## src/rtl/cs_y_collector.sv

```systemverilog
// rtl/cs_y_collector.sv - CS smoother output collector: warm-up skip, Y capture FIFO, count and checksum
module cs_y_collector #(
    parameter int WARMUP = 9,
    parameter int N_OUT  = 1992,
    parameter int DEPTH  = 8,
    parameter int CW     = 16
) (
    input  logic          clk,
    input  logic          reset,
    input  logic [9:0]    Y,
    output logic [9:0]    dout,
    output logic          dout_valid,
    input  logic          dout_ready,
    output logic [CW-1:0] count,
    output logic [CW-1:0] checksum,
    output logic          overflow,
    output logic          done
);
    localparam int AW = $clog2(DEPTH);
    localparam int PW = AW + 1;
    localparam int WW = $clog2(WARMUP + 1);
    localparam int SW = $clog2(N_OUT + 1);

    typedef enum logic [1:0] {WARM, CAPT, DONE} state_t;

    state_t        state;
    logic [WW-1:0] warm_cnt;
    logic [SW-1:0] smp_cnt;
    logic [PW-1:0] wr_ptr, rd_ptr, wr_next, rd_next;
    logic [9:0]    mem [DEPTH];
    logic [9:0]    head_next;
    logic          full, push_req, pop, accept, last_smp, finishing;

    assign full      = (wr_ptr[AW] != rd_ptr[AW]) && (wr_ptr[AW-1:0] == rd_ptr[AW-1:0]);
    assign push_req  = (state == CAPT);
    assign pop       = dout_valid & dout_ready;
    // A pop in the same cycle frees the slot the push needs.
    assign accept    = push_req && (!full || pop);
    assign wr_next   = wr_ptr + PW'(accept);
    assign rd_next   = rd_ptr + PW'(pop);
    assign last_smp  = (smp_cnt == SW'(N_OUT - 1));
    assign finishing = (state == DONE) || (push_req && last_smp);

    // Next head: the incoming Y when it lands directly at the new read slot.
    always_comb begin
        head_next = mem[rd_next[AW-1:0]];
        if (accept && (rd_next == wr_ptr)) head_next = Y;
    end

    always_ff @(posedge clk) begin
        if (accept) mem[wr_ptr[AW-1:0]] <= Y;
    end

    always_ff @(posedge clk) begin
        if (reset) begin
            state      <= WARM;
            warm_cnt   <= '0;
            smp_cnt    <= '0;
            wr_ptr     <= '0;
            rd_ptr     <= '0;
            dout       <= '0;
            dout_valid <= 1'b0;
            count      <= '0;
            checksum   <= '0;
            overflow   <= 1'b0;
            done       <= 1'b0;
        end else begin
            case (state)
                WARM: begin
                    warm_cnt <= warm_cnt + WW'(1);
                    if (warm_cnt == WW'(WARMUP - 1)) state <= CAPT;
                end
                CAPT: begin
                    smp_cnt <= smp_cnt + SW'(1);
                    if (last_smp) state <= DONE;
                end
                default: state <= DONE;
            endcase

            if (accept) begin
                if (count != {CW{1'b1}}) count <= count + CW'(1);
                checksum <= checksum + CW'(Y);
            end else if (push_req) begin
                overflow <= 1'b1;
            end

            wr_ptr     <= wr_next;
            rd_ptr     <= rd_next;
            // Output registers load from the post-edge FIFO state so dout is registered.
            dout_valid <= (wr_next != rd_next);
            if (wr_next != rd_next) dout <= head_next;
            done       <= finishing && (wr_next == rd_next);
        end
    end
endmodule

```

## config.mk

```make
export PLATFORM = ihp-sg13g2
export DESIGN_NAME = cs_y_collector
export DESIGN_NICKNAME = d
export VERILOG_FILES = /design/src/rtl/cs_y_collector.sv
export SDC_FILE = /design/constraint.sdc
export NUM_CORES = 1
export LEC_CHECK = 0
export BUFFER_PORTS_ARGS = -buffer_cell sg13g2_buf_2
export CORE_ASPECT_RATIO = 0.6
export CORE_MARGIN = 25
export CORE_UTILIZATION = 34
export CTS_BUF_LIST = sg13g2_buf_16
export DETAILED_ROUTE_END_ITERATION = 10
export GPL_TIMING_DRIVEN = 0
export PLACE_DENSITY = 0.51
export SKIP_CTS_REPAIR_TIMING = 1
export SYNTH_ARGS = -nofsm -noshare
export SYNTH_HDL_FRONTEND = slang
export SYNTH_SLANG_ARGS = --single-unit
```

## constraint.sdc

```tcl
create_clock -name clk -period 2 [get_ports clk]
set_input_delay 0.1 -clock clk [delete_from_list [all_inputs] [get_ports clk]]
set_output_delay 0.1 -clock clk [all_outputs]
set_load 0.01 [all_outputs]
```

==> results of run 1 <==
-- logic make-up after synthesis --
group / after synthesis
multiplexers: 132
other: 1
flip-flops: 150
XOR/XNOR: 58
AO/OA/AOI/OAI: 44
buffers and inverters: 64
AND/OR/NAND/NOR: 211
-- layout make-up --
class	instances	area, µm²	share of cell area (%)
inverters	12	65.3	0.360
repair buffers	103	947	5.22
flip-flops and latches	150	7350	40.5
plain buffers	52	484	2.67
clock inverters	10	54.4	0.300
tie cells	150	1090	6.00
clock buffers	49	2220	12.2
multi-input cells	445	5950	32.7
-- worst paths after layout --
| kind | end | slack, ns | depth (start not counted) |
|---|---|---|---|
| min reg2reg | overflow | 0.29 | 2 |
| max reg2reg | mem[1][9] | 0.14 | 12 |
| min | checksum[15] | 0.09 | 3 |
| max | mem[1][9] | 0.14 | 12 |
-- sequential cells by signal, summed over array words and instances, names as in the netlist --
name	count
overflow	1
count	16
dout	10
mem	80
done	1
warm_cnt	4
smp_cnt	11
checksum	16
rd_ptr	4
dout_valid	1
wr_ptr	4
state	2
-- power breakdown --
part / internal [µW] / total (µW) / switching [µW]
Sequential: 4160 / 4190 / 30.9
Clock: 3560 / 4850 / 1290
Combinational: 160 / 309 / 149
Total: 7880 / 9350 / 1470
-- cells in the final DEF (no fill, tap or decap), types with 15 or more instances in the layout --
cell type and count:
nand3_1 27, xnor2_1 29, inv_1 22, xor2_1 29, buf_16 49, mux2_1 112, nand4_1 15, nor2b_1 23
buf_1 65, buf_2 72, mux4_1 20, dfrbpq_1 150, nor2_1 75, tiehi 150, nand2_1 26
-- critical path, cell delays in order, from the launching register on --
cell and delay (ns):
dfrbpq_1 0.18, buf_8 0.08, buf_4 0.11, xor2_1 0.13, nor4_2 0.07, a21oi_2 0.12, buf_8 0.11, buf_4 0.11
nand2_1 0.11, nor3_1 0.10, buf_1 0.19, buf_2 0.22, mux2_1 0.20
-- per-layer routing --
metal / global-route usage (%) / up-vias / wire length [µm]
Metal4: 0 / 0 / 120
Metal3: 12.5 / 25 / 16300
Metal5: 0 / - / 0
Metal1: - / 2897 / -
Metal2: 10.7 / 2321 / 12000
-- through the flow --
step | hold slack, ns | worst slack [ns] | std cells | utilization (%)
finish | 0.0886 | 0.143 | 971 | 46.2
global route | 0.0782 | -0.00527 | 971 | 46.2
CTS | 0.0557 | -0.530 | 959 | 45.7
detailed placement | 0.282 | -0.495 | 900 | 39.9
global placement | 0.273 | 0.00808 | 862 | 39.2
floorplan | 0.262 | 0.367 | 809 | -
==> flow_metrics.env, run 1 <==
export IMPL_synthFlopType="dfrbpq_1"
export IMPL_tns_ns=0
export IMPL_tap_cells=0
export IMPL_synth_simple_area_share_pct=13.2
export IMPL_drt_wl_total_um=28400
export IMPL_min_path_type="input port to register"
export IMPL_drt_iter0_drc=143
export IMPL_grt_pass1_wl_um=41800
export IMPL_clockBufferDepth=3
export IMPL_grtUsageTotal_pct=5.87
export IMPL_end_kind="register"
export IMPL_drv_fanout=1
export IMPL_clkSlewWorstSetupHoldPaths_ns=0.02
export IMPL_yosysWarnings=1
export IMPL_coreArea_mm2=0.0393
export IMPL_io_pin_count=58
export IMPL_grt_max_degree=17
export IMPL_fp_dieW_um=310
export IMPL_dieArea_mm2=0.0640
export IMPL_worstPathRequired_ns=2.16
export IMPL_p_leak_uw=1.45
export IMPL_tightest_slew_ns=0.476
export IMPL_cts_made_buffers=49
export IMPL_postRouteAntennaNets=0
export IMPL_synth_top_area_share_pct=53.1
export IMPL_synth_top_area_cell="dfrbpq_1"
export IMPL_synth_comb_area_leader="multiplexers"
export IMPL_drt_drc_violations_left=0
export IMPL_routed_via_density=5.40
export IMPL_cp_max_fo=8
export IMPL_power_total_uw=9350
export IMPL_area_growth_synth_to_final_pct=31.2
export IMPL_power_density_mw_per_mm2=515
export IMPL_crit_start="wr_ptr[0]"
export IMPL_drive_gt1_share_pct=15.1
export IMPL_ir_drop_v=0.00516
export IMPL_skew_ns=0.0113
export IMPL_fmax_mhz=538
export IMPL_ys_ff_latch=150
export IMPL_hold_violations=0
export IMPL_rows=40
export IMPL_setup_viol=0
export IMPL_grt_overflow_total=0
export IMPL_gp_congestion=0.475
export IMPL_port_buffer_count=53
export IMPL_arrival_ns=2.02
export IMPL_status="finished, violations left"
export IMPL_fillers=2252
export IMPL_period_minus_slack_ns=1.86
export IMPL_dpl_cell_area_mm2=0.0157
export IMPL_yosysMostFrequentCell="dfrbpq_1"
export IMPL_synth_area_mm2=0.0138
export IMPL_period_share_pct=92.9
export IMPL_wl_per_cell_um=29.3
export IMPL_yosys_area_share_xor_xnor_pct=6.09
export IMPL_violations="fanout limit"
export IMPL_diodes=0
export IMPL_syn_inst=660
export IMPL_final_nets=976
export IMPL_stdcell_area_mm2=0.0182
export IMPL_path_class="register to register"
export IMPL_vias=5243
export IMPL_clk_latency_ns=0.29
export IMPL_slew_viol_final=0
export IMPL_die_h_um=206
export IMPL_cap_violations=0
export IMPL_post_synth_cell_area_avg_um2=21.0
export IMPL_start_kind="register"
export IMPL_synth_compound_area_share_pct=3.46
export IMPL_drtPass1Iterations=4
export IMPL_cts_sinks=150
export IMPL_grt_pass1_vias=5729
export IMPL_rr_startpoint="wr_ptr[0]"
export IMPL_ys_top_cells_by_count="dfrbpq_1, mux2_1, nor2_1"
export IMPL_htree_levels=5
export IMPL_synth_cell_types=34
export IMPL_ys_seq_area_share_pct=53.1
export IMPL_relSlewSlack_pct=81.0
export IMPL_cts_tree="done"
export IMPL_holdCritStartpoint="reset"
export IMPL_cts_root_buf="buf_16"
export IMPL_post_synth_main_area_contributors="dfrbpq_1, mux2_1, mux4_1"
export IMPL_start_util_pct=35.2
export IMPL_synthMuxAreaShare_pct=20.2
export IMPL_hpwl_um=21900
export IMPL_antenna_found_initial=0
Note: power is estimated with default switching activity, not from simulation.
==> run 2, diff against run 1 <==
Settings changed: ABC_AREA set to 1.
==> run 2 against run 1 <==
  * The flow still finishes with violations (fanout limit)
  * Register-to-register slack improved by 0.03 ns
  * Sequential power barely moved
  * Non-clock buffer count rose by 10
  * Critical endpoint is now dout[1]
  * Largest power group unchanged
  * Sequential cell count did not move
==> flow_metrics.env, run 2 <==
export IMPL_status="finished, violations left"
export IMPL_violations="fanout limit"
export IMPL_drt_drc_violations_left=0
export IMPL_final_nets=1196
export IMPL_synthMuxAreaShare_pct=0
export IMPL_ir_drop_v=0.00760
export IMPL_cts_tree="done"
export IMPL_port_buffer_count=57
export IMPL_postRouteAntennaNets=0
export IMPL_start_kind="register"
export IMPL_hold_violations=0
export IMPL_power_density_mw_per_mm2=522
export IMPL_synthFlopType="dfrbpq_1"
export IMPL_arrival_ns=1.98
export IMPL_period_share_pct=91.2
export IMPL_die_h_um=203
export IMPL_synth_simple_area_share_pct=20.8
export IMPL_p_leak_uw=1.40
export IMPL_ys_top_cells_by_count="nand2_1, dfrbpq_1, o21ai_1"
export IMPL_post_synth_cell_area_avg_um2=15.5
export IMPL_yosys_area_share_xor_xnor_pct=2.83
export IMPL_clk_latency_ns=0.29
export IMPL_slew_viol_final=0
export IMPL_tap_cells=0
export IMPL_synth_area_mm2=0.0133
export IMPL_antenna_found_initial=0
export IMPL_worstPathRequired_ns=2.16
export IMPL_ys_seq_area_share_pct=55.1
export IMPL_cts_made_buffers=49
export IMPL_clkSlewWorstSetupHoldPaths_ns=0.02
export IMPL_power_total_uw=9260
export IMPL_io_pin_count=58
export IMPL_grtUsageTotal_pct=6.40
export IMPL_grt_overflow_total=0
export IMPL_largest_reg_flops=80
export IMPL_fmax_mhz=548
export IMPL_setup_viol=0
export IMPL_relSlewSlack_pct=87.7
export IMPL_tns_ns=0
export IMPL_syn_inst=862
export IMPL_synth_top_area_share_pct=55.1
export IMPL_cts_root_buf="buf_16"
export IMPL_post_route_util_pct=46.0
export IMPL_cts_sinks=150
export IMPL_htree_levels=5
export IMPL_diodes=0
export IMPL_hpwl_um=24000
export IMPL_routed_via_density=5.27
export IMPL_fp_dieW_um=306
export IMPL_synth_compound_area_share_pct=15.7
export IMPL_skew_ns=0.00491
export IMPL_path_class="register to register"
export IMPL_ys_ff_latch=150
export IMPL_start_util_pct=34.6
export IMPL_drt_iter0_drc=174
export IMPL_wl_per_cell_um=25.4
export IMPL_area_growth_synth_to_final_pct=33.0
export IMPL_grt_pass1_wl_um=45700
export IMPL_clockBufferDepth=3
export IMPL_yosysMostFrequentCell="nand2_1"
export IMPL_yosysWarnings=1
export IMPL_final_common_cell="nand2_1"
export IMPL_tightest_slew_ns=0.309
export IMPL_cap_violations=0
export IMPL_cp_max_fo=8
export IMPL_period_minus_slack_ns=1.82
export IMPL_end_kind="register"
export IMPL_drv_fanout=1
export IMPL_grt_pass1_vias=6751
export IMPL_grt_max_degree=17
export IMPL_vias=6276
export IMPL_min_path_type="input port to register"
export IMPL_final_cell_mix="nand2_1, tiehi, dfrbpq_1"
export IMPL_coreArea_mm2=0.0385
export IMPL_synth_top_area_cell="dfrbpq_1"
export IMPL_gp_congestion=0.498
export IMPL_drive_gt1_share_pct=13.3
export IMPL_drtPass1Iterations=6
export IMPL_synth_comb_area_leader="simple AND/OR/NAND/NOR gates"
export IMPL_dieArea_mm2=0.0622
export IMPL_rows=40
export IMPL_post_synth_main_area_contributors="dfrbpq_1, o21ai_1, nand2_1"
export IMPL_synth_cell_types=30
export IMPL_drt_wl_total_um=30300
run 2: cell types whose count changed in the layout (fill, tap and decap cells not counted), moves of 20 or more:
cell / delta
nand2_1: +134
o21ai_1: +129
mux2_1: -112
a21oi_1: +65
inv_1: +54
buf_1: +28
nor3_1: +27
mux4_1: -20
run 2: path summary, 6_finish.rpt:
check              startpoint           to  slack, ns  depth (start not counted)
hold reg to reg   warm_cnt[2]  warm_cnt[2]       0.28                          2
hold / removal           Y[0]  checksum[0]       0.05                          3
setup reg to reg   dout_valid      dout[1]       0.18                         15
setup / recovery   dout_valid      dout[1]       0.18                         15
run 2: metal layers:
layer | GRT usage (%) | vias to the layer above | routed length, µm
Metal5 | 0 | - | 0
Metal4 | 0 | 0 | 74
Metal3 | 13.2 | 18 | 16800
Metal2 | 12.2 | 2801 | 13400
Metal1 | - | 3457 | -
run 2: per-stage QoR:
stage                     setup WS [ns]  std cells  hold WS (ns)  cell area [µm²]
after floorplan                   0.455       1011         0.235            14400
after global placement           0.0551       1068         0.278            14900
after detailed placement         -0.238       1122         0.277            15300
after CTS                        -0.247       1181      0.000759            17600
after global routing            -0.0248       1191        0.0340            17700
final                             0.176       1191        0.0473            17700
run 2: layout make-up:
type | instances | area (µm²)
Buffer | 44 | 347
Clock buffer | 49 | 2220
Clock inverter | 10 | 54.4
Fill cell | 2316 | 20800
Inverter | 71 | 403
Multi-Input combinational cell | 596 | 5260
Sequential cell | 150 | 7350
Tie cell | 150 | 1090
Timing Repair Buffer | 121 | 1010
run 2: critical path: stages (launching register included):
cell	delay, ns
dfrbpq_1	0.18
nand2_2	0.06
nor2_2	0.06
inv_1	0.05
nand2_1	0.09
inv_1	0.09
buf_2	0.12
buf_4	0.13
buf_2	0.11
buf_4	0.12
a21oi_1	0.07
a22oi_1	0.20
nand2_1	0.13
o21ai_1	0.09
a21oi_1	0.11
a21oi_1	0.09
run 2: logic make-up (layout without fill, tap and decap cells):
logic type | count (synthesis) | after routing
and+or+nand+nor | 342 | 342
AOI/OAI and AO/OA | 228 | 228
DFF | 150 | 150
buffers and inverters | 115 | 295
xor gates and xnor gates | 26 | 26
other | 1 | 150
run 2: power by group:
group,switching (µW),internal [µW]
Combinational,187,76.0
Clock,1280,3560
Sequential,18.2,4140
Total,1480,7770
==> run 3, diff against run 2 <==
Settings changed: PLACE_DENSITY 0.51 to 0.53.
Clock period 2 ns to 1.64 ns, I/O delays scaled along.
==> run 3 against run 2 <==
  * Die area did not move
  * Utilization grew 2.5 points
  * Power up 23%
  * Routed wire length rose by 4.9%
  * First-iteration DRC count shrank 10%
  * Critical endpoint is now done
  * The run ends with fanout limit, setup timing unresolved
  * Global-route usage increased by 0.10 points
  * Hold slack got worse by 0.015 ns
  * Register-to-register slack worse by 0.25 ns
  * Largest cell class unchanged
  * Highest routed layer unchanged
==> flow_metrics.env, run 3 (synthesized netlist as in run 2, its figures left out) <==
export IMPL_tns_ns=-0.630
export IMPL_drt_wl_total_um=31700
export IMPL_skew_ns=0.00703
export IMPL_cp_max_fo=8
export IMPL_power_density_mw_per_mm2=607
export IMPL_critPathSlowestCell="nand4_1"
export IMPL_multi_input_area_mm2=0.00552
export IMPL_status="finished, violations left"
export IMPL_cts_root_buf="buf_16"
export IMPL_drive_gt1_share_pct=20.4
export IMPL_final_common_cell="tiehi"
export IMPL_fillers=2295
export IMPL_postRouteAntennaNets=0
export IMPL_grtUsageTotal_pct=6.51
export IMPL_seq_power_share_pct=44.7
export IMPL_dpl_cell_area_mm2=0.0153
export IMPL_rsz0062_at_grt="yes"
export IMPL_io_pin_count=58
export IMPL_rows=40
export IMPL_ff_latch_area_mm2=0.00737
export IMPL_p_sw_share_pct=16.3
export IMPL_gp_congestion=0.499
export IMPL_clockBufferDepth=3
export IMPL_rrSetupSlack_ns=-0.07
export IMPL_routed_via_density=5.29
export IMPL_path_class="register to register"
export IMPL_clk_latency_ns=0.29
export IMPL_p_sw_uw=1850
export IMPL_wl_per_cell_um=25.4
export IMPL_start_util_pct=34.6
export IMPL_coreArea_mm2=0.0385
export IMPL_arrival_ns=1.86
export IMPL_antenna_found_initial=0
export IMPL_path_delay_family="simple AND/OR/NAND/NOR gates"
export IMPL_hold_violations=0
export IMPL_internal_power_uw=9500
export IMPL_clkPwrFrac_pct=52.2
export IMPL_cp_depth=14
export IMPL_ir_drop_v=0.0111
export IMPL_start_kind="register"
export IMPL_period_share_pct=104
export IMPL_drtPass1Iterations=4
export IMPL_drv_fanout=1
export IMPL_stdcell_area_mm2=0.0187
export IMPL_setup_viol=21
export IMPL_cts_made_buffers=49
export IMPL_end_kind="register"
export IMPL_hold_depth=3
export IMPL_p_leak_uw=1.35
export IMPL_cap_violations=0
export IMPL_violations="fanout limit, setup timing"
export IMPL_hpwl_um=23900
export IMPL_tightest_slew_ns=0.312
export IMPL_final_nets=1253
export IMPL_min_path_type="input port to register"
export IMPL_grt_overflow_total=0
export IMPL_r2r_cells=14
export IMPL_cts_tree="done"
export IMPL_port_buffer_count=57
export IMPL_dieArea_mm2=0.0622
export IMPL_cts_sinks=150
export IMPL_area_growth_synth_to_final_pct=40.3
export IMPL_die_h_um=203
export IMPL_grt_pass1_vias=6797
export IMPL_fp_dieW_um=306
export IMPL_power_total_uw=11300
export IMPL_final_cell_mix="tiehi, nand2_1, o21ai_1"
export IMPL_slew_viol_final=0
export IMPL_worstPathRequired_ns=1.78
export IMPL_largest_reg_flops=80
export IMPL_period_minus_slack_ns=1.71
export IMPL_fmax_mhz=584
export IMPL_vias=6602
export IMPL_drt_iter0_drc=156
export IMPL_clkSlewWorstSetupHoldPaths_ns=0.02
export IMPL_relSlewSlack_pct=87.6
export IMPL_setup_slack_ns=-0.0722
export IMPL_cp_cell_sequence="xnor2_1, nand4_1, nand2_2, inv_4, nand2_2, nor2_2, xor2_1, nor3_2, nand2_2, buf_8, buf_16, buf_16, buf_16, nor4_2"
export IMPL_p_comb_share_pct=3.1
export IMPL_diodes=0
export IMPL_grt_pass1_wl_um=46200
export IMPL_htree_levels=5
export IMPL_tap_cells=0
export IMPL_critPathBufInv=5
export IMPL_grt_max_degree=17
export IMPL_cp_slowest_stage_delay_ns=0.22
export IMPL_drt_drc_violations_left=0
==> run 3: power groups by stage <==
| stage | registers, µW | clock network, µW | logic (µW) |
|---|---|---|---|
| final | 5070 | 5930 | 350 |
| after global routing | 5080 | 6140 | 390 |
| after CTS | 5070 | 5970 | 315 |
| after detailed placement | 5100 | 0 | 313 |
| after global placement | 5100 | 0 | 301 |
| after floorplan | 5100 | 0 | 183 |
==> run 3: worst paths after layout <==
kind	from	to
setup / recovery	wr_ptr[1]	done
hold / removal	Y[0]	checksum[0]
setup reg to reg	wr_ptr[1]	done
hold reg to reg	mem[0][8]	mem[0][8]
==> run 3: worst register-to-register path, stage by stage, from the launching register on <==
cell      delay, ns
dfrbpq_2       0.21
xnor2_1        0.14
nand4_1        0.22
nand2_2        0.11
inv_4          0.05
nand2_2        0.05
nor2_2         0.07
xor2_1         0.11
nor3_2         0.12
nand2_2        0.08
buf_8          0.09
buf_16         0.07
buf_16         0.07
buf_16         0.07
nor4_2         0.12
==> run 3: final cells by class <==
class                      instances  area share (%)
inverter                          71            2.21
clock inverter                    10           0.291
clock buffer                      49            11.9
multi-input combinational        596            29.5
buffer                            44            2.32
sequential                       150            39.4
tie                              150            5.82
timing repair buffer             178            8.56
==> run 3: routing by layer <==
layer	up-vias	global-route usage (%)	share of wire, %	wire [µm]
Metal3	39	13.2	54	17100
Metal2	2982	12.6	46	14500
Metal1	3581	-	-	-
Metal5	-	0	0	0
Metal4	0	0	0.42	132
==> run 3: per-stage QoR <==
step	worst slack [ns]	instances	hold slack, ns	util [%]
after floorplan	0.0949	1011	0.217	-
after global placement	-0.288	1068	0.277	38.7
after detailed placement	-0.591	1122	0.281	39.8
after CTS	-0.643	1181	0.00168	45.7
after global routing	-0.214	1248	0.0124	48.5
final	-0.0722	1248	0.0318	48.5
